$ cat src/rtl/pet_need_tracker.sv
// Pet status datapath: per-need raise/neglect tracking, dying/deceased
// escalation, sleep cycles and age, all advanced by a prescaled game tick.
module pet_need_tracker #(
  parameter int NUM_NEEDS    = 4,
  parameter int TICK_CYCLES  = 50_000_000,
  parameter int TICK_W       = 26,
  parameter int LIFE_W       = 9,
  parameter int MAX_LIFE     = 330,
  parameter int PERIOD_W     = 8,
  parameter logic [NUM_NEEDS*PERIOD_W-1:0] NEED_PERIODS = {8'd30, 8'd25, 8'd20, 8'd15},
  parameter int GRACE_TICKS  = 4,
  parameter int DYING_TICKS  = 4,
  parameter int SLEEP_PERIOD = 45,
  parameter int SLEEP_TICKS  = 5,
  parameter int AGE_W        = 4
) (
  input  logic                 clk,
  input  logic                 reset,
  input  logic                 enable,
  input  logic [NUM_NEEDS-1:0] care_given,
  output logic                 tick,
  output logic [LIFE_W-1:0]    life_ticks,
  output logic [NUM_NEEDS-1:0] need_active,
  output logic [NUM_NEEDS-1:0] need_shown,
  output logic                 dying,
  output logic                 deceased,
  output logic                 sleeping,
  output logic [AGE_W-1:0]     age
);

  localparam int NEG_W = $clog2(GRACE_TICKS + 1);
  localparam int DYC_W = $clog2(DYING_TICKS + 1);
  localparam int SLP_W = $clog2(SLEEP_PERIOD + SLEEP_TICKS + 1);

  typedef enum logic {AWAKE, ASLEEP} sleep_e;

  function automatic logic [PERIOD_W-1:0] period_m1(input int unsigned idx);
    return NEED_PERIODS[idx*PERIOD_W +: PERIOD_W] - PERIOD_W'(1);
  endfunction

  logic [TICK_W-1:0]   presc_q, presc_d;
  logic [LIFE_W-1:0]   life_q, life_d;
  logic [NUM_NEEDS-1:0] active_q, active_d;
  logic [PERIOD_W-1:0] phase_q [NUM_NEEDS];
  logic [PERIOD_W-1:0] phase_d [NUM_NEEDS];
  logic [NEG_W-1:0]    neglect_q [NUM_NEEDS];
  logic [NEG_W-1:0]    neglect_d [NUM_NEEDS];
  logic                dying_q, dying_d;
  logic [DYC_W-1:0]    dyc_q, dyc_d;
  logic                dead_q, dead_d;
  sleep_e              state_q, state_d;
  logic [SLP_W-1:0]    slp_q, slp_d;
  logic [AGE_W-1:0]    age_q, age_d;
  logic                run, tick_c, awake_tick, any_grace;

  // State registers with synchronous reset
  always_ff @(posedge clk) begin
    if (reset) begin
      presc_q  <= '0;
      life_q   <= '0;
      active_q <= '0;
      for (int unsigned i = 0; i < NUM_NEEDS; i++) begin
        phase_q[i]   <= period_m1(i);
        neglect_q[i] <= '0;
      end
      dying_q <= 1'b0;
      dyc_q   <= '0;
      dead_q  <= 1'b0;
      state_q <= AWAKE;
      slp_q   <= SLP_W'(SLEEP_PERIOD - 1);
      age_q   <= '0;
    end else begin
      presc_q  <= presc_d;
      life_q   <= life_d;
      active_q <= active_d;
      for (int unsigned i = 0; i < NUM_NEEDS; i++) begin
        phase_q[i]   <= phase_d[i];
        neglect_q[i] <= neglect_d[i];
      end
      dying_q <= dying_d;
      dyc_q   <= dyc_d;
      dead_q  <= dead_d;
      state_q <= state_d;
      slp_q   <= slp_d;
      age_q   <= age_d;
    end
  end

  // Next-state: prescaler, needs, dying/deceased escalation, sleep FSM
  always_comb begin
    run        = enable && !dead_q;
    tick_c     = run && (presc_q == TICK_W'(TICK_CYCLES - 1));
    awake_tick = tick_c && (state_q == AWAKE);
    presc_d    = presc_q;
    life_d     = life_q;
    active_d   = active_q;
    dead_d     = dead_q;
    dyc_d      = dyc_q;
    state_d    = state_q;
    slp_d      = slp_q;
    age_d      = age_q;
    any_grace  = 1'b0;

    if (run) presc_d = tick_c ? '0 : presc_q + TICK_W'(1);

    // Care is applied after the tick update so that it wins over a raise
    // or a neglect increment landing on the same edge.
    for (int unsigned i = 0; i < NUM_NEEDS; i++) begin
      phase_d[i]   = phase_q[i];
      neglect_d[i] = neglect_q[i];
      if (awake_tick) begin
        if (active_q[i] && (neglect_q[i] != NEG_W'(GRACE_TICKS)))
          neglect_d[i] = neglect_q[i] + NEG_W'(1);
        if (phase_q[i] == '0) begin
          phase_d[i]  = period_m1(i);
          active_d[i] = 1'b1;
        end else begin
          phase_d[i] = phase_q[i] - PERIOD_W'(1);
        end
      end
      if (care_given[i] && !dead_q) begin
        active_d[i]  = 1'b0;
        neglect_d[i] = '0;
      end
      if (neglect_d[i] == NEG_W'(GRACE_TICKS)) any_grace = 1'b1;
    end

    if (tick_c) begin
      life_d = life_q + LIFE_W'(1);
      if (life_d == LIFE_W'(MAX_LIFE)) dead_d = 1'b1;
      if (dying_q && (dyc_q != DYC_W'(DYING_TICKS))) dyc_d = dyc_q + DYC_W'(1);
      if (dyc_d == DYC_W'(DYING_TICKS)) dead_d = 1'b1;

      case (state_q)
        AWAKE: begin
          if (slp_q != '0) begin
            slp_d = slp_q - SLP_W'(1);
          end else if (!dying_q) begin
            state_d = ASLEEP;
            slp_d   = SLP_W'(SLEEP_TICKS - 1);
          end
        end
        ASLEEP: begin
          if (slp_q != '0) begin
            slp_d = slp_q - SLP_W'(1);
          end else begin
            state_d = AWAKE;
            slp_d   = SLP_W'(SLEEP_PERIOD - 1);
            if (age_q != '1) age_d = age_q + AGE_W'(1);
          end
        end
        default: state_d = AWAKE;
      endcase
    end

    dying_d = any_grace && !dead_d;
    if (!dying_d) dyc_d = '0;
  end

  assign tick        = tick_c;
  assign life_ticks  = life_q;
  assign need_active = active_q;
  assign need_shown  = (dying_q || dead_q) ? '0 : (active_q & (~active_q + NUM_NEEDS'(1)));
  assign dying       = dying_q && !dead_q;
  assign deceased    = dead_q;
  assign sleeping    = (state_q == ASLEEP) && !dead_q;
  assign age         = age_q;

endmodule

$ cat config.mk
export PLATFORM = asap7
export DESIGN_NAME = pet_need_tracker
export DESIGN_NICKNAME = d
export VERILOG_FILES = /design/src/rtl/pet_need_tracker.sv
export SDC_FILE = /design/constraint.sdc
export NUM_CORES = 1
export LEC_CHECK = 0
export BUFFER_PORTS_ARGS = -buffer_cell BUFx2_ASAP7_75t_R
export CORE_MARGIN = 1
export CORE_UTILIZATION = 50
export CORNER = BC
export CTS_CLUSTER_DIAMETER = 25
export CTS_CLUSTER_SIZE = 28
export DETAILED_ROUTE_END_ITERATION = 8
export HOLD_SLACK_MARGIN = 8.0
export PLACE_DENSITY_LB_ADDON = 0.05
export SLEW_MARGIN = 30
export SYNTH_ARGS = -nofsm -noshare
export SYNTH_HDL_FRONTEND = slang
export SYNTH_SLANG_ARGS = --single-unit
$ cat constraint.sdc
# times in ps, capacitances in fF
create_clock -name clk -period 250 [get_ports clk]
set_clock_uncertainty 5 [all_clocks]
set_input_delay 12.5 -clock clk [delete_from_list [all_inputs] [get_ports clk]]
set_output_delay 12.5 -clock clk [all_outputs]
set_load 0.5 [all_outputs]
==> results by group, run 1 <==
Outcome
  • Status: completed

Synthesis
  • Synth Warn #: 1
  • Top cells by area, synth: DFFHQNx1 39%, XNOR2x2 6.3%, AND2x2 5.5%
  • Compound-gate portion of the synthesized area: 9.857%
  • Simple-Gate Fraction of Synth Area: 34.80%
  • Yosys cell types: 37
  • Adder-cell share of the synthesized area: 0%
  • Post-synthesis xor/xnor area fraction: 10.33%
  • Sequential-to-total area share from yosys stat: 39.35%
  • Cell count after synthesis: ~550
  • Fraction of registers with async set/reset: 0%
  • Leading area contributor after synthesis: DFFHQNx1
  • Mapped Area: 73.37 µm²
  • Main combinational cell family by area after synthesis: simple AND/OR/NAND/NOR gates
  • Yosys top cell area share: ~39%
  • Net Count, Synth: 561
  • Avg Cell Area, Syn: 0.1324 µm²
  • Synthesized flop and latch total: 99
  • Main synth FF type: DFFHQNx1

Critical path
  • Startpoint type of the worst setup path: register
  • CP required: 287 ps
  • Crit. End Element: register
  • Worst r2r src: presc_q[2]$_SDFFE_PP0P_
  • Arrival time worst endpoint: ~280 ps
  • Crit Path Class: reg -> reg
  • Critical Path Fanout Max: 6
  • Setup crit start: presc_q[2]$_SDFFE_PP0P_

Layout
  • Register area: between 20 and 30 µm²
  • Most frequent cells in the layout: 99 x DFFHQNx1, 57 x INVx1, 49 x BUFx2, 46 x AND2x2, 44 x AND3x1
  • Nets@finish: between 600 and 700
  • Most common cell after layout, fill and taps aside: DFFHQNx1
  • Antenna cells: 0
  • Share of cells above drive strength 1: 36.19%
  • Multi-input logic area: 40.34 µm²
  • # fillers: 779
  • Final std cells w/o fill: 729
  • Final core utilization: 58.40%
  • Area grow syn2layout: 13.87%

Drt
  • Starting DRT DRC Count: 90
  • Drt drc: 0
  • Final antenna-violating net count: 0
  • DRT Wirelength: 1.358 mm
  • Avg WL per Cell: 1.863 µm
  • Vias per cell: 7.074
  • Via count: just over 5,000
  • DRT Pass-1 Iters: 2

Global routing
  • Global-route wire length before repair: 2.235 mm
  • Largest net degree at the start of global routing: 36
  • M3 Use GR: 18.18%
  • Gr busiest metal: M2
  • GRT Residual Overflow: 0
  • Vias in the first global route: about 4,800
  • Grt M2 use: 19.43%
  • Global Route Usage Sum: 8.747%
  • Grt M4 use: 2.732%

Power and ir drop
  • Power Density: around 12,000 nW/µm²
  • VDD IR max: 4.331 mV
  • Total Power: 1.005 mW
  • Pleak: 56.95 nW

Clocking
  • CTS root buf: BUFx4
  • Clock Path Buffers: 2
  • H-tree depth: 3
  • TritonCTS clock tree: done
  • Clk slew on worst S/H paths: 23 ps
  • TritonCTS Buffers: 9
  • Clk Latency, worst-skew pair: 50 ps
  • Sink Count: 99

Die
  • Die Y: 14.11 µm
  • Die Wd: approximately 14 µm
  • Site Rows: 44
  • Initial Utilization: 51.28%
  • I/O pins: 32
  • Total Die Area: around 200 µm²
  • Core Area: between 100 and 150 µm²

STA
  • Max Clk Rate: roughly 4100 MHz
  • Setup violations, final: 0
  • Slew @ Worst Pin: 69.08 ps
  • Minimum clock period: 244.5 ps
  • Relative slew margins: 78.41%
  • RSZ-0062 raised after global routing: false
  • Slew Viols, Final: 0
  • Final period utilization: between 90 and 100%
  • Final Hold Viols: 0

Placement
  • Placed insts: 694
  • Port bufs: 31
  • Final GP Congestion: 0.5480
  • Dpl hpwl: 1.003 mm

Worst hold path
  • Worst Hold Class: in -> reg
  • Hold Startpoint: care_given[2]

Run
  • MaxCap Viol Count: 0
-- cells by family (layout without fill, tap and decap cells) --
group | count (synthesis) | after routing
AOI/OAI and AO/OA | 66 | 66
and+or+nand+nor | 266 | 266
DFF | 99 | 99
buffers and inverters | 76 | 163
xor gates and xnor gates | 47 | 47
-- cell type report --
class                      instances  area share [%]
clock buffer                      14           2.077
multi-input combinational        379           48.29
inverter                          57           2.984
clock inverter                     2          0.2094
sequential                        99           34.55
tap                               88           3.072
timing repair buffer              90           8.813
-- stage by stage --
stage	setup slack, ps	hold slack, ps	cell area [µm²]	TNS (ps)
after floorplan	-6.721	17.34	73.37	-7.839
after global placement	0.7881	31.44	80.20	0
after detailed placement	-2.462	31.91	80.20	-5.904
after CTS	5.315	8.437	83.53	0
after global routing	0.05422	8.064	83.54	0
final	5.510	9.757	83.54	0
-- sequential cells by signal (all words and copies together), names as in the netlist --
name,flops
slp_q,6
life_ticks,9
neglect_q,12
need_active,4
dyc_q,3
dying_q,1
phase_q,32
state_q,1
deceased,1
presc_q,26
age,4
-- cell usage after synthesis, types with 4 or more instances --
master and count:
OR5x1 14, OA21x2 10, BUFx2 11, AND3x1 44, XNOR2x2 29, AO21x1 18
OR2x2 10, OAI21x1 13, AND4x1 21, AND5x1 12, NOR2x1 13, OA211x2 4
NAND2x1 33, BUFx3 4, AOI21x1 18, OR3x2 4, XOR2x2 15, OR4x1 24
INVx1 57, DFFHQNx1 99, OR3x1 32, AND2x2 46
-- worst paths after layout --
| kind | cells after the start | endpoint | slack, ps |
|---|---|---|---|
| setup reg to reg | 8 | dyc_q[1]$_SDFFE_PP0P_ | 6 |
| hold reg to reg | 1 | age[3]$_SDFFE_PP0P_ | 34 |
| setup / recovery | 8 | dyc_q[1]$_SDFFE_PP0P_ | 6 |
| hold / removal | 5 | neglect_q[2][2]$_SDFF_PP0_ | 10 |
-- worst max-delay path, stage by stage (launching register included) --
cell	delay (ps)
DFFHQNx1	41
OR4x1	39
OR3x2	29
BUFx3	17
OR4x1	28
BUFx3	17
OR3x1	22
XOR2x2	24
AND2x2	14
-- routing by layer --
| metal | share of wire (%) | wire [µm] |
|---|---|---|
| M7 | 0 | 0 |
| M6 | 0 | 0 |
| M5 | 2.1 | 28 |
| M4 | 5.7 | 77 |
| M3 | 51 | 687 |
| M2 | 42 | 565 |
-- report_power, final --
group	internal (mW)	switching, mW
clock network	0.174	0.204
registers	0.593	0.000559
logic	0.0143	0.0191
-- timing repair --
item / 4_1_cts / 5_1_grt
pin swaps: 2 / 2
setup buffers: 2 / 0
gates resized for setup: 0 / 1
hold endpoints to repair: 36 / 0
setup endpoints to repair: 3 / 5
hold buffers: 17 / 0
Note: power is estimated with default switching activity, not from simulation.
==> run 2: changes to the inputs <==
Settings changed: CTS_BUF_LIST set to BUFx16f_ASAP7_75t_R.
==> run 2 against run 1 <==
Compared with the run above: critical path depth down 2; global-route usage down 0.064 points; die area unchanged; largest power group is now the clock network; sequential power up 1%; wire length up 0.15%; first-iteration DRC count up 1.1%; combinational power down 6.6%.
==> results by group, run 2 (synthesized netlist as in run 1, its figures left out) <==
Outcome
  • Status: completed

Die
  • Die Y: 14.11 µm (unchanged)
  • I/O pins: 32 (unchanged)
  • Core Area: 143.1 µm² (unchanged)
  • Site Rows: 44 (unchanged)
  • Die Wd: 14.11 µm (unchanged)
  • Initial Utilization: 51.28% (unchanged)
  • Total Die Area: 199.2 µm² (unchanged)

Worst hold path
  • Worst Hold Class: in -> reg

Layout
  • Biggest regs: phase_q: 32 flops, presc_q: 26 flops, neglect_q: 12 flops
  • Finished layout cell area: 84.49 µm² (+1.1%)
  • Most common cell after layout, fill and taps aside: DFFHQNx1
  • Most flop-heavy register: phase_q
  • # fillers: 763 (-2.1%)
  • Area grow syn2layout: 15.16%
  • Antenna cells: 0 (unchanged)
  • Share of cells above drive strength 1: 34.87% (-1.3 points)
  • Most frequent cells in the layout: 99 x DFFHQNx1, 59 x INVx1, 46 x AND2x2, 44 x AND3x1, 40 x BUFx3
  • Nets@finish: 633 (-1.6%)
  • Max reg flops: 32 (unchanged)

Clocking
  • H-tree depth: 3 (unchanged)
  • Clock Path Buffers: 2 (unchanged)
  • Clk Latency, worst-skew pair: 39 ps (-11 ps)
  • TritonCTS Buffers: 9 (unchanged)
  • TritonCTS clock tree: done
  • CTS root buf: BUFx16f
  • Sink Count: 99 (unchanged)
  • Clk slew on worst S/H paths: 11 ps (-12 ps)

Placement
  • Dpl ws: -2.462 ps (unchanged)
  • Dpl hpwl: 1.003 mm (unchanged)
  • Area post-placement: 80.20 µm² (unchanged)
  • Final GP Congestion: 0.5480 (unchanged)
  • Port bufs: 31 (unchanged)

STA
  • Final TNS setup: 0 ps (unchanged)
  • RSZ-0062 raised after global routing: false
  • Relative slew margins: 78.50% (+0.081 points)
  • Slew Viols, Final: 0 (unchanged)
  • Setup WS post-layout: 5.814 ps (+0.3038 ps)
  • Slew @ Worst Pin: 68.82 ps (-0.2598 ps)
  • Final period utilization: 97.67% (-0.12 points)
  • Max Clk Rate: 4095 MHz (+0.12%)
  • Final Hold Viols: 0 (unchanged)
  • Minimum clock period: 244.2 ps (-0.3038 ps)
  • Setup violations, final: 0 (unchanged)

Critical path
  • Worst r2r src: presc_q[2]$_SDFFE_PP0P_
  • Crit Path Class: reg -> reg
  • Startpoint type of the worst setup path: register
  • Worst R2R Path Depth: 6 (-2)
  • Reg2Reg Setup Slack: 6 ps (about the same)
  • Arrival time worst endpoint: 268 ps (-13 ps)
  • Crit path to: neglect_q[3][2]$_SDFF_PP0_
  • Crit. End Element: register
  • Critical Path Fanout Max: 11 (+5)
  • Critical R2R Capture: neglect_q[3][2]$_SDFF_PP0_
  • Setup crit start: presc_q[2]$_SDFFE_PP0P_
  • CP required: 274 ps (-13 ps)

Drt
  • Avg WL per Cell: 1.892 µm (+1.5%)
  • Vias per cell: 7.114 (+0.57%)
  • Starting DRT DRC Count: 91 (+1.1%)
  • Routed wl M3: 687 µm (unchanged)
  • Drt drc: 0 (unchanged)
  • Via count: 5,115 (-0.81%)
  • M4 WL: 88 µm (+14%)
  • DRT Wirelength: 1.360 mm (+0.15%)
  • M2 Routed Length: 557 µm (-1.4%)
  • Final antenna-violating net count: 0 (unchanged)
  • DRT Pass-1 Iters: 3 (+1)

Global routing
  • GRT Residual Overflow: 0 (unchanged)
  • Global-route wire length before repair: 2.215 mm (-0.89%)
  • Largest net degree at the start of global routing: 36 (unchanged)
  • Global Route Usage Sum: 8.683% (-0.064 points)
  • Vias in the first global route: 4,750 (-1.5%)

Run
  • MaxCap Viol Count: 0 (unchanged)

Power and ir drop
  • Pleak: 58.34 nW (+2.4%)
  • Total Power: 1.249 mW (+24%)
  • VDD IR max: 6.389 mV (+48%)
  • Power Density: 14,780 nW/µm² (+23%)
run 2: final cells by class:
type | count | area (µm²) | share of cell area, %
Sequential cell | 99 | 28.87 | 34.17
Inverter | 57 | 2.493 | 2.951
Clock inverter | 6 | 0.3791 | 0.4487
Multi-Input combinational cell | 379 | 40.34 | 47.75
Tap cell | 88 | 2.566 | 3.037
Clock buffer | 10 | 3.208 | 3.796
Timing Repair Buffer | 80 | 6.634 | 7.852
run 2: worst min path at each step:
stage          cells past startpoint          start                     endpoint  slack (ps)
2_1_floorplan                      2  care_given[3]  need_active[3]$_SDFFE_PP0P_          17
3_3_place_gp                       3  care_given[3]  need_active[3]$_SDFFE_PP0P_          31
3_5_place_dp                       3  care_given[3]  need_active[3]$_SDFFE_PP0P_          32
4_1_cts                            4  care_given[0]   neglect_q[0][0]$_SDFF_PP0_           8
5_1_grt                            4  care_given[0]   neglect_q[0][0]$_SDFF_PP0_           9
6_report                           4  care_given[0]   neglect_q[0][0]$_SDFF_PP0_          10
run 2: power breakdown:
| group | total [mW] | leakage, nW | internal (mW) | switching (mW) |
|---|---|---|---|---|
| Clock | 0.617 | 3.49 | 0.372 | 0.245 |
| Combinational | 0.0312 | 39.1 | 0.0126 | 0.0186 |
| Sequential | 0.601 | 15.7 | 0.601 | 0.000571 |
run 2: critical path, cell delays in order (launching register included):
cell and delay, ps:
DFFHQNx1 38, OR4x1 39, OR3x2 29, OR5x2 52, OR4x1 34, XNOR2x2 22, AND2x2 14
run 2: stage by stage:
stage | util [%] | std cells | hold WS, ps
after CTS | 58.88 | 716 | 8.291
after detailed placement | 56.06 | 694 | 31.91
final | 59.06 | 719 | 10.44
after global routing | 59.06 | 719 | 8.931
after global placement | 56.06 | 694 | 31.44
after floorplan | - | 554 | 17.34
run 2: per-layer routing:
layer	up-vias	GRT usage [%]	part of all wire, %
M1	2063	-	-
M6	0	0	0
M5	0	1.795	2.0
M4	29	2.873	6.5
M7	-	0	0
M3	203	18.02	51
M2	2820	19.38	41
run 2: repair_timing:
| item | CTS | global route |
|---|---|---|
| gates resized for setup | 0 | 0 |
| setup buffers | 0 | 3 |
| endpoints found under the setup margin | 0 | 16 |
| endpoints found under the hold margin | 16 | 0 |
| hold buffers | 6 | 0 |
==> run 3: changes to the inputs <==
Settings changed: REMOVE_ABC_BUFFERS set to 1.
==> run 3 against run 2 <==
Compared with the run above: total power down 3.1%; critical path depth unchanged; design area down 0.41%; cell count down 0.42%; non-clock buffer count down 3; worst hold slack about the same; largest power group is now registers.
==> results by group, run 3 (synthesized netlist as in run 1, its figures left out) <==
Die
  • Site Rows: 44 (unchanged)
  • I/O pins: 32 (unchanged)
  • Initial Utilization: 51.28% (unchanged)
  • Total Die Area: 199.2 µm² (unchanged)
  • Die Wd: 14.11 µm (unchanged)
  • Die Y: 14.11 µm (unchanged)
  • Core Area: 143.1 µm² (unchanged)

Placement
  • Placed insts: 693 (-0.14%)
  • Dpl hpwl: 968.9 µm (-3.4%)
  • Dpl ws: -6.298 ps (-3.836 ps)
  • Final GP Congestion: 0.5439 (-0.75%)
  • Port bufs: 31 (unchanged)

STA
  • Max Clk Rate: 4088 MHz (-0.18%)
  • Final period utilization: 97.85% (+0.18 points)
  • Setup violations, final: 0 (unchanged)
  • Minimum clock period: 244.6 ps (+0.4508 ps)
  • Slew @ Worst Pin: 88.36 ps (+19.54 ps)
  • Slew Viols, Final: 0 (unchanged)
  • Setup WS post-layout: 5.363 ps (-0.4508 ps)
  • Relative slew margins: 72.39% (-6.1 points)
  • Hold WS: 10.41 ps (-0.03100 ps)
  • RSZ-0062 raised after global routing: false
  • Final Hold Viols: 0 (unchanged)

Drt
  • DRT Wirelength: 1.341 mm (-1.4%)
  • Routed wl M3: 668 µm (-2.8%)
  • M4 WL: 85 µm (-3.4%)
  • Starting DRT DRC Count: 122 (+34%)
  • Vias per cell: 7.014 (-1.4%)
  • Drt drc: 0 (unchanged)
  • DRT Pass-1 Iters: 4 (+1)
  • M2 Routed Length: 552 µm (-0.90%)
  • Via count: 5,022 (-1.8%)
  • Avg WL per Cell: 1.873 µm (-0.98%)
  • Final antenna-violating net count: 0 (unchanged)

Global routing
  • Largest net degree at the start of global routing: 32 (-11%)
  • GRT Residual Overflow: 0 (unchanged)
  • Vias in the first global route: 4,681 (-1.5%)
  • Global-route wire length before repair: 2.118 mm (-4.4%)
  • Global Route Usage Sum: 8.279% (-0.40 points)

Layout
  • Area grow syn2layout: 14.69%
  • Max reg flops: 32 (unchanged)
  • Most common cell after layout, fill and taps aside: DFFHQNx1
  • Final core utilization: 58.82% (-0.24 points)
  • Share of cells above drive strength 1: 35.03% (+0.17 points)
  • Most flop-heavy register: phase_q
  • Nets@finish: 631 (-0.32%)
  • Final std cells w/o fill: 716 (-0.42%)
  • Antenna cells: 0 (unchanged)
  • Most frequent cells in the layout: 99 x DFFHQNx1, 57 x INVx1, 46 x AND2x2, 44 x AND3x1, 39 x BUFx3
  • Biggest regs: phase_q: 32 flops, presc_q: 26 flops, neglect_q: 12 flops

Clocking
  • Sink Count: 99 (unchanged)
  • Clk Latency, worst-skew pair: 39 ps (about the same)
  • TritonCTS Buffers: 9 (unchanged)
  • CTS root buf: BUFx16f
  • TritonCTS clock tree: done
  • Clk slew on worst S/H paths: 10 ps (about the same)
  • H-tree depth: 3 (unchanged)
  • Clock Path Buffers: 2 (unchanged)

Worst hold path
  • Worst Hold Class: in -> reg

Run
  • MaxCap Viol Count: 0 (unchanged)

Critical path
  • Arrival time worst endpoint: 268 ps (about the same)
  • Critical Path Fanout Max: 7 (-4)
  • Crit. End Element: register
  • Startpoint type of the worst setup path: register
  • Crit Path Class: reg -> reg
  • CP required: 274 ps (about the same)

Power and ir drop
  • Power Density: 14,380 nW/µm² (-2.7%)
  • VDD IR max: 5.102 mV (-20%)
  • Pleak: 57.61 nW (-1.2%)

Outcome
  • Status: completed
run 3: cell types whose count changed in the layout (fill, tap and decap cells not counted), sizes merged:
| cell | delta |
|---|---|
| OR5 | +1 |
| BUF | -4 |
run 3: final timing paths:
path / endpoint / cells past startpoint / slack (ps) / startpoint
max: neglect_q[3][2]$_SDFF_PP0_ / 6 / 5 / presc_q[2]$_SDFFE_PP0P_
max reg2reg: neglect_q[3][2]$_SDFF_PP0_ / 6 / 5 / presc_q[2]$_SDFFE_PP0P_
min reg2reg: age[3]$_SDFFE_PP0P_ / 1 / 34 / age[3]$_SDFFE_PP0P_
min: neglect_q[2][0]$_SDFF_PP0_ / 4 / 10 / care_given[2]
run 3: area by class of cell:
type / instances / area (µm²)
fill: 775 / 58.92
multi-input combinational: 380 / 40.65
sequential: 99 / 28.87
timing repair buffer: 77 / 6.255
clock buffer: 9 / 2.887
tap: 88 / 2.566
inverter: 57 / 2.493
clock inverter: 6 / 0.4228
run 3: worst max-delay path, cell delays in order (launching register included):
cell and delay (ps):
DFFHQNx1 38, OR4x2 40, OR3x2 32, OR5x2 48
OR4x1 32, XNOR2x2 22, AND2x2 14
run 3: what timing repair did:
item / in CTS / in global routing
hold buffers: 6 / 0
cloned: 0 / 1
setup buffers: 0 / 1
setup endpoints to repair: 3 / 3
resized for setup: 1 / 1
hold endpoints to repair: 20 / 0
pin swaps: 0 / 2
run 3: report_power, final:
part	internal [mW]	total (mW)	switching, mW	leakage [nW]
clock network	0.337	0.580	0.242	3.21
registers	0.601	0.601	0.000556	15.7
logic	0.0115	0.0296	0.0181	38.7
run 3: stage by stage:
step                TNS [ps]  cell area, µm²  total power, mW
finish                     0           84.14            1.210
global route               0           84.14            1.235
CTS                        0           83.76            1.221
detailed placement    -8.682           80.00           0.6461
global placement      -3.719           80.00           0.6459
floorplan             -175.1           71.70           0.6348
run 3: layer usage:
layer  part of all wire [%]  global-route usage [%]  up-vias
M1                        -                       -     2061
M2                       41                   18.33     2728
M3                       50                   16.89      195
M4                      6.3                   2.813       38
M5                      2.6                   2.218        0
M6                        0                       0        0
M7                        0                       0        -
